==> config.mk <==
export PLATFORM = asap7
export DESIGN_NAME = regfile_hilo_flat
export DESIGN_NICKNAME = d
export VERILOG_FILES = /design/src/rtl/regfile_hilo_if.sv /design/src/rtl/regfile_hilo.sv /design/src/flat_wrapper.sv
export SDC_FILE = /design/constraint.sdc
export NUM_CORES = 2
export LEC_CHECK = 0
export BUFFER_PORTS_ARGS = -buffer_cell BUFx2_ASAP7_75t_R
export CAP_MARGIN = 15
export CORE_MARGIN = 1
export CORE_UTILIZATION = 55
export CORNER = WC
export CTS_CLUSTER_SIZE = 12
export DETAILED_ROUTE_END_ITERATION = 6
export PLACE_DENSITY_LB_ADDON = 0.25
export SLEW_MARGIN = 40
export SYNTH_ARGS = -nofsm -noshare
export SYNTH_HDL_FRONTEND = slang
export SYNTH_SLANG_ARGS = --single-unit
==> constraint.sdc <==
# times in ps, capacitances in fF
create_clock -name clock -period 815 [get_ports clock]
set_input_delay 0 -clock clock [delete_from_list [all_inputs] [get_ports clock]]
set_output_delay 0 -clock clock [all_outputs]
set_load 5 [all_outputs]
==> src/rtl/regfile_hilo_if.sv <==
// regfile_hilo_if: writeback/read bundle between the pipeline and the register file
//   wb_write_enable/addr/data            GPR commit from WB
//   wb_write_hilo_enable/hi_data/lo_data HI/LO commit from WB
//   read1_*/read2_*                      GPR read ports for ID/EX
//   hi_data/lo_data                      current HI/LO
//   master: pipeline side, slave: register file side
interface regfile_hilo_if #(
    parameter int DATA_WIDTH = 32,
    parameter int ADDR_WIDTH = 5
);
    logic                  wb_write_enable;
    logic [ADDR_WIDTH-1:0] wb_write_addr;
    logic [DATA_WIDTH-1:0] wb_write_data;
    logic                  wb_write_hilo_enable;
    logic [DATA_WIDTH-1:0] wb_write_hi_data;
    logic [DATA_WIDTH-1:0] wb_write_lo_data;
    logic                  read1_enable;
    logic [ADDR_WIDTH-1:0] read1_addr;
    logic [DATA_WIDTH-1:0] read1_data;
    logic                  read2_enable;
    logic [ADDR_WIDTH-1:0] read2_addr;
    logic [DATA_WIDTH-1:0] read2_data;
    logic [DATA_WIDTH-1:0] hi_data;
    logic [DATA_WIDTH-1:0] lo_data;

    modport master (
        output wb_write_enable, wb_write_addr, wb_write_data,
        output wb_write_hilo_enable, wb_write_hi_data, wb_write_lo_data,
        output read1_enable, read1_addr, read2_enable, read2_addr,
        input  read1_data, read2_data, hi_data, lo_data
    );

    modport slave (
        input  wb_write_enable, wb_write_addr, wb_write_data,
        input  wb_write_hilo_enable, wb_write_hi_data, wb_write_lo_data,
        input  read1_enable, read1_addr, read2_enable, read2_addr,
        output read1_data, read2_data, hi_data, lo_data
    );
endinterface

==> src/rtl/regfile_hilo.sv <==
// regfile_hilo: 32-entry MIPS GPR file plus HI/LO, written at WB, read combinationally by ID/EX
//   clock  rising-edge pipeline clock
//   reset  asynchronous active-low; clears all state and forces every output to 0
//   bus    regfile_hilo_if.slave: WB write bundles, two GPR read ports, HI/LO outputs
// Build option: define REGFILE_BYPASS_EN to forward same-cycle WB writes to the read ports and HI/LO.
// NUM_REGS must equal 2**ADDR_WIDTH.
module regfile_hilo #(
    parameter int DATA_WIDTH = 32,
    parameter int ADDR_WIDTH = 5,
    parameter int NUM_REGS   = 32
) (
    input logic           clock,
    input logic           reset,
    regfile_hilo_if.slave bus
);
    logic [DATA_WIDTH-1:0] gpr [NUM_REGS];
    logic [DATA_WIDTH-1:0] hi;
    logic [DATA_WIDTH-1:0] lo;
    logic                  hit1;
    logic                  hit2;
    logic                  hit_hilo;

    always_ff @(posedge clock or negedge reset) begin
        if (!reset) begin
            for (int i = 0; i < NUM_REGS; i++) gpr[i] <= '0;
            hi <= '0;
            lo <= '0;
        end else begin
            if (bus.wb_write_enable && bus.wb_write_addr != '0) gpr[bus.wb_write_addr] <= bus.wb_write_data;
            if (bus.wb_write_hilo_enable) begin
                hi <= bus.wb_write_hi_data;
                lo <= bus.wb_write_lo_data;
            end
        end
    end

`ifdef REGFILE_BYPASS_EN
    // Address 0 is excluded below by the read mux, so the hit only needs the address match.
    assign hit1     = bus.wb_write_enable && bus.read1_addr == bus.wb_write_addr;
    assign hit2     = bus.wb_write_enable && bus.read2_addr == bus.wb_write_addr;
    assign hit_hilo = bus.wb_write_hilo_enable;
`else
    assign hit1     = 1'b0;
    assign hit2     = 1'b0;
    assign hit_hilo = 1'b0;
`endif

    // Outputs are gated by reset so forwarded write data cannot leak out while reset is held.
    always_comb begin
        bus.read1_data = (!reset || !bus.read1_enable || bus.read1_addr == '0) ? '0 :
                         hit1 ? bus.wb_write_data : gpr[bus.read1_addr];
        bus.read2_data = (!reset || !bus.read2_enable || bus.read2_addr == '0) ? '0 :
                         hit2 ? bus.wb_write_data : gpr[bus.read2_addr];
        bus.hi_data    = !reset ? '0 : hit_hilo ? bus.wb_write_hi_data : hi;
        bus.lo_data    = !reset ? '0 : hit_hilo ? bus.wb_write_lo_data : lo;
    end
endmodule

==> src/flat_wrapper.sv <==
// flat-port wrapper written by rule: the top's interface ports become plain ports
module regfile_hilo_flat 
#(
    parameter int DATA_WIDTH = 32,
    parameter int ADDR_WIDTH = 5,
    parameter int NUM_REGS   = 32
)
  (clock, reset, bus_wb_write_enable, bus_wb_write_addr, bus_wb_write_data, bus_wb_write_hilo_enable, bus_wb_write_hi_data, bus_wb_write_lo_data, bus_read1_enable, bus_read1_addr, bus_read2_enable, bus_read2_addr, bus_read1_data, bus_read2_data, bus_hi_data, bus_lo_data);
  regfile_hilo_if #(.DATA_WIDTH(DATA_WIDTH), .ADDR_WIDTH(ADDR_WIDTH)) bus_i ();
  input logic clock;
  input logic reset;
  input wire logic [$bits(bus_i.wb_write_enable)-1:0] bus_wb_write_enable;
  input wire logic [$bits(bus_i.wb_write_addr)-1:0] bus_wb_write_addr;
  input wire logic [$bits(bus_i.wb_write_data)-1:0] bus_wb_write_data;
  input wire logic [$bits(bus_i.wb_write_hilo_enable)-1:0] bus_wb_write_hilo_enable;
  input wire logic [$bits(bus_i.wb_write_hi_data)-1:0] bus_wb_write_hi_data;
  input wire logic [$bits(bus_i.wb_write_lo_data)-1:0] bus_wb_write_lo_data;
  input wire logic [$bits(bus_i.read1_enable)-1:0] bus_read1_enable;
  input wire logic [$bits(bus_i.read1_addr)-1:0] bus_read1_addr;
  input wire logic [$bits(bus_i.read2_enable)-1:0] bus_read2_enable;
  input wire logic [$bits(bus_i.read2_addr)-1:0] bus_read2_addr;
  output wire logic [$bits(bus_i.read1_data)-1:0] bus_read1_data;
  output wire logic [$bits(bus_i.read2_data)-1:0] bus_read2_data;
  output wire logic [$bits(bus_i.hi_data)-1:0] bus_hi_data;
  output wire logic [$bits(bus_i.lo_data)-1:0] bus_lo_data;
  assign bus_i.wb_write_enable = bus_wb_write_enable;
  assign bus_i.wb_write_addr = bus_wb_write_addr;
  assign bus_i.wb_write_data = bus_wb_write_data;
  assign bus_i.wb_write_hilo_enable = bus_wb_write_hilo_enable;
  assign bus_i.wb_write_hi_data = bus_wb_write_hi_data;
  assign bus_i.wb_write_lo_data = bus_wb_write_lo_data;
  assign bus_i.read1_enable = bus_read1_enable;
  assign bus_i.read1_addr = bus_read1_addr;
  assign bus_i.read2_enable = bus_read2_enable;
  assign bus_i.read2_addr = bus_read2_addr;
  assign bus_read1_data = bus_i.read1_data;
  assign bus_read2_data = bus_i.read2_data;
  assign bus_hi_data = bus_i.hi_data;
  assign bus_lo_data = bus_i.lo_data;
  regfile_hilo #(.DATA_WIDTH(DATA_WIDTH), .ADDR_WIDTH(ADDR_WIDTH), .NUM_REGS(NUM_REGS)) u_core (.clock(clock), .reset(reset), .bus(bus_i));
endmodule
Word level (Yosys, flattened, before mapping)

Index checks and enable logic that the tools add are counted.

Magnitude comparators: 4
Reduce and logical (&&, ||, !) cells: 12
Bitwise operators: 3
Multiplexer cells: 13

Operators by type and width:

| kind                                                                          | count |
|---|---|
| 1024-bit bitwise mux                                                          | 1 |
| 32-bit binary-select mux with 5-bit select                                    | 2 |
| 32-bit 2-to-1 mux                                                             | 9 |
| 32-bit demux with 5-bit select                                                | 1 |
| 6-bit >= comparator (second input constant)                                   | 3 |
| 5-bit NOT with 6-bit output                                                   | 3 |
| 5-bit zero test                                                               | 2 |
| 6-bit by 1-bit less-than comparator with 1-bit output (second input constant) | 1 |
| 5-bit nonzero test                                                            | 1 |
| 1-bit logical OR                                                              | 4 |
| 1-bit zero test                                                               | 3 |
| 1-bit logical AND                                                             | 2 |

Logic and storage cells: 66
Output and inout port bits: 128
Register bits after elaboration: 1088
Input port bits: 117

Longest topological paths before layout

Depth in word-level cells: 6
Mapped depth: 10

Worst setup path before layout

No wires, ideal clock.

Path type: register -> output
Start: reg u_core.gpr[405] in the netlist's numbering
End: out bus_read2_data[21]
Data required time: 815.0 ps
Path buffers: 1
Setup slack: 404.8 ps
Arrival: 410.2 ps
Cell stages (with the launch flop): 8
Cell sequence: DFFASRHQNx1 NAND2x1 OA211x2 OR3x1 OA211x2 OR4x1 OA211x2 BUFx2

Cells in the longest elaborated chain, start to end: 4

Ends and longest elaborated chain:

| element                                              | RTL line           | text |
|---|---|---|
| start: declaration                                   | regfile_hilo.sv:16 | `logic [DATA_WIDTH-1:0] gpr [NUM_REGS];` |
| start signal: indexed assignment                     | regfile_hilo.sv:29 | `if (bus.wb_write_enable && bus.wb_write_addr != '0) gpr[bus.wb_write_addr] <= bus.wb_write_data;` |
| 32-bit binary-select mux with 5-bit select           | regfile_hilo.sv:53 | `hit2 ? bus.wb_write_data : gpr[bus.read2_addr];` |
| 32-bit 2-to-1 mux (not written as such) (2 in a row) | regfile_hilo.sv:53 |  |
| 32-bit 2-to-1 mux                                    | regfile_hilo.sv:52 | `bus.read2_data = (!reset \|\| !bus.read2_enable \|\| bus.read2_addr == '0) ? '0 :` |
| end: declaration                                     | flat_wrapper.sv:23 | `output wire logic [$bits(bus_i.read2_data)-1:0] bus_read2_data;` |

Every way passes these cells. The select of a mux whose other input is x is not followed.

Worst setup path after layout

Start: in bus_read1_addr[0]
End: out bus_read1_data[28]

Cells in the longest elaborated chain, start to end: 5
Elaborated cells on any way between the ends: 7
Classes of those cells: 4 x mux; 1 x bitwise; 2 x reduce/logical

Ends and longest elaborated chain:

| element                                              | RTL line           | text |
|---|---|---|
| start: declaration                                   | flat_wrapper.sv:19 | `input wire logic [$bits(bus_i.read1_addr)-1:0] bus_read1_addr;` |
| 5-bit NOT with 6-bit output (not written as such)    | regfile_hilo.sv:51 | `hit1 ? bus.wb_write_data : gpr[bus.read1_addr];` |
| 32-bit binary-select mux with 5-bit select           | regfile_hilo.sv:51 |  |
| 32-bit 2-to-1 mux (not written as such) (2 in a row) | regfile_hilo.sv:51 |  |
| 32-bit 2-to-1 mux *                                  | regfile_hilo.sv:50 | `bus.read1_data = (!reset \|\| !bus.read1_enable \|\| bus.read1_addr == '0) ? '0 :` |
| end: declaration                                     | flat_wrapper.sv:22 | `output wire logic [$bits(bus_i.read1_data)-1:0] bus_read1_data;` |

Mark *: on every way between the ends. The rest lies on a longest branch, timed or not. The select of a mux whose other input is x is not followed.

==> impl_metrics.json <==
{
  "fmax_ghz": 1.52,
  "drive_above_1_share_pct": 29.3,
  "clock_sink_count": 1056,
  "ys_warn_count": 1,
  "area_growth_syn_to_layout_pct": 17.1,
  "clk_root_buffer_cell": "BUFx8",
  "fp.dieArea_um2": 1910,
  "cts.htree.levels": 3,
  "leakagePower_uw": 11.0,
  "hold_depth": 6,
  "max-clock-path-buffers": 3,
  "nets": 9238,
  "setup_viol": 0,
  "n_antenna_cell": 0,
  "syn_inst": 7408,
  "grt_overflow_total": 0,
  "r2r_cells": 5,
  "timing.critical_path.to_type": "primary output",
  "hold-worst-slack_ps": 8.21,
  "floorplan.initialDensity_pct": 55.2,
  "critPathRequiredTime_ps": 815,
  "power-per-cell-area_nw_per_um2": 3760,
  "timing.setup.critical_path_class": "input pin to primary output",
  "final.period_utilization_pct": 80.7,
  "crit_path_max_fanout": 36,
  "grt_pass1_wl_um": 44200,
  "routedWlPerCell_um": 3.31,
  "count_of_buffers_inserted_at_the_top_level_ports": 244,
  "status": "finished, final reports clean",
  "ys_ff_latch": 1056,
  "worst-r2r-setup-slack_ps": 552,
  "dpl.hpwl_um": 19500,
  "cts_buffers": 97,
  "final_hold_viols": 0,
  "post-cts-setup-buffer-count": 0,
  "drv_cap": 0,
  "post_cts_hold_buffer_count": 628,
  "die_w_um": 43.7,
  "synth_async_sr_flop_share_pct": 100,
  "holdCritPathClass": "input pin to flop",
  "core_um2": 1730,
  "tritoncts": "done",
  "postRouteAntennaNets": 0,
  "groute.usage.overall_pct": 19.1,
  "yosys_most_used_dff": "DFFASRHQNx1",
  "cts.reportedPaths.clkPinSlew_ps": 19,
  "via_count": 82100,
  "timing.final.crit_period_ps": 658,
  "critical_path.startpoint_type": "input pin",
  "final-max-slew-violation-count": 0,
  "ir_drop_v": 0.00263,
  "avgSynthCellArea_um2": 0.129,
  "number_of_global_route_vias_before_repair": 68500,
  "rr_startpoint": "u_core.hi[27]",
  "finClkSkew_ps": 0,
  "critPathArrivalTime_ps": 658,
  "synth.top_cell.area_share_pct": 41.9,
  "timing.hold.worst_endpoint": "u_core.gpr[514]",
  "postRouteWirelength_um": 31500,
  "finalWeightedCongestion": 0.624,
  "synthDominantAreaCellType": "DFFASRHQNx1",
  "remaining_drc_errors": 0,
  "final.setup.tns_ps": 0,
  "drt-pass1-iter-count": 7,
  "grt_setup_unrepaired": "false",
  "netlist_top_cells_area": "DFFASRHQNx1 (42%), AO21x1 (12%), NOR2x1 (10%)",
  "drt_iter0_drc": 2884,
  "pin_count": 245,
  "clk-insertion-delay-late_ps": 172,
  "floorplan.rows": 154,
  "post_synth_num_cell_types": 35,
  "worst_slew_pin_slew_ps": 251,
  "max-slew-margin-rel_pct": 21.5,
  "grt_max_degree": 75,
  "synth_seq_area_share_pct": 41.9,
  "reg2reg_to": "u_core.hi[27]",
  "height_of_the_die_um": 43.7,
  "holdCritStartpoint": "bus_wb_write_addr[0]",
  "viasPerCell": 8.63,
  "syn-cell-area_um2": 956
}
[routing by layer]
metal  vias up  track usage, %  wire length [µm]
M7           -           0.249                34
M1       27200               -                 -
M5          35            4.25              1110
M3        9618            39.1             15300
M2       44300            42.5              8460
M6           8           0.180                37
M4         960            7.84              6500
[cell usage after synthesis, types with 10 or more instances]
| cell | number |
|---|---|
| AND3x1 | 119 |
| AO21x1 | 1340 |
| DFFASRHQNx1 | 1056 |
| OAI22x1 | 18 |
| OA21x2 | 158 |
| AO221x1 | 14 |
| OR5x1 | 25 |
| BUFx3 | 65 |
| OR4x1 | 54 |
| OR3x1 | 189 |
| INVx1 | 619 |
| OA211x2 | 772 |
| BUFx2 | 667 |
| AND2x2 | 283 |
| OR2x2 | 10 |
| OA222x2 | 19 |
| AOI21x1 | 22 |
| AOI22x1 | 56 |
| NAND2x1 | 765 |
| NOR2x1 | 1095 |
[logic make-up (layout without fill, tap and decap cells)]
kind of cell	after synthesis	after routing	share of synthesized area [%]
buffers and inverters	1368	2031	8.75
other	1	1056	0.00458
DFF	1056	1056	41.9
and+or+nand+nor	2550	2550	23.5
AOI/OAI and AO/OA	2433	2433	25.8
[through the flow]
| step | setup slack (ps) | cell area, µm² | cells | total power, µW | util (%) |
|---|---|---|---|---|---|
| after floorplan | 405 | 1000 | 8463 | 2810 | - |
| after global placement | 203 | 993 | 8530 | 2970 | 57.4 |
| after detailed placement | 195 | 1020 | 8654 | 3010 | 58.8 |
| after CTS | 155 | 1100 | 9386 | 4140 | 63.3 |
| after global routing | 147 | 1120 | 9512 | 4310 | 64.7 |
| final | 157 | 1120 | 9512 | 4210 | 64.7 |
[final cells by class]
cell class,instances,area [µm²]
Clock buffer,98,30.1
Clock inverter,6,1.40
Fill cell,8407,612
Inverter,622,27.6
Multi-Input combinational cell,4983,472
Sequential cell,1056,400
Tap cell,386,11.3
Tie cell,1056,46.2
Timing Repair Buffer,1305,131
[how the worst max path moves through the flow]
stage,startpoint,endpoint,slack (ps),cells past startpoint
after global placement,bus_read2_addr[1],bus_read2_data[4],203,10
after global routing,u_core.gpr[406],bus_read2_data[22],147,7
after floorplan,u_core.gpr[405],bus_read2_data[21],405,7
after CTS,u_core.gpr[406],bus_read2_data[22],155,7
after detailed placement,bus_read1_addr[0],bus_read1_data[28],195,11
final,bus_read1_addr[0],bus_read1_data[28],157,12
[cells in the final DEF (no fill, tap or decap), types with 4 or more instances in the layout]
cell type | Yosys | final
OR3x1 | 189 | 189
AND3x1 | 119 | 119
BUFx4 | 0 | 4
AOI221x1 | 4 | 4
AO21x1 | 1340 | 1340
OA211x2 | 772 | 772
BUFx2 | 667 | 953
AND4x1 | 9 | 9
OAI22x1 | 18 | 18
BUFx12f | 1 | 15
OR4x1 | 54 | 54
OR5x1 | 25 | 25
NAND2x1 | 765 | 765
BUFx4f | 5 | 4
TIEHIx1 | 1 | 1056
AO22x1 | 5 | 5
OR2x2 | 10 | 10
INVx1 | 619 | 612
BUFx12 | 0 | 20
OAI21x1 | 8 | 8
OA21x2 | 158 | 158
AOI21x1 | 22 | 22
AO32x1 | 7 | 7
BUFx3 | 65 | 53
DFFASRHQNx1 | 1056 | 1056
AOI22x1 | 56 | 56
OA33x2 | 4 | 4
BUFx16f | 0 | 150
NOR2x1 | 1095 | 1095
AO221x1 | 14 | 14
BUFx8 | 0 | 14
BUFx5 | 0 | 47
AND2x2 | 283 | 283
INVx8 | 0 | 4
BUFx6f | 8 | 135
INVx3 | 0 | 4
OA222x2 | 19 | 19
BUFx10 | 0 | 8
[flip-flops by register name, indices dropped and copies added (netlist names)]
| signal | count |
|---|---|
| u_core.gpr | 992 |
| u_core.lo | 32 |
| u_core.hi | 32 |
[critical path: stages]
cell and delay, ps:
BUFx8 56, BUFx16f 55, BUFx5 82, BUFx12f 49, BUFx16f 40, NAND2x1 16
OA211x2 56, OR3x1 44, AND3x1 25, OR3x1 55, OA211x2 73, BUFx2 51
[power breakdown]
| part | leakage (µW) | total, µW | switching (µW) | internal [µW] |
|---|---|---|---|---|
| Sequential | 2.72 | 1790 | 302 | 1490 |
| Clock | 0.680 | 1100 | 472 | 626 |
| Combinational | 7.65 | 1320 | 584 | 733 |
| Total | 11.0 | 4210 | 1360 | 2840 |
(Power assumes the default switching activity.)
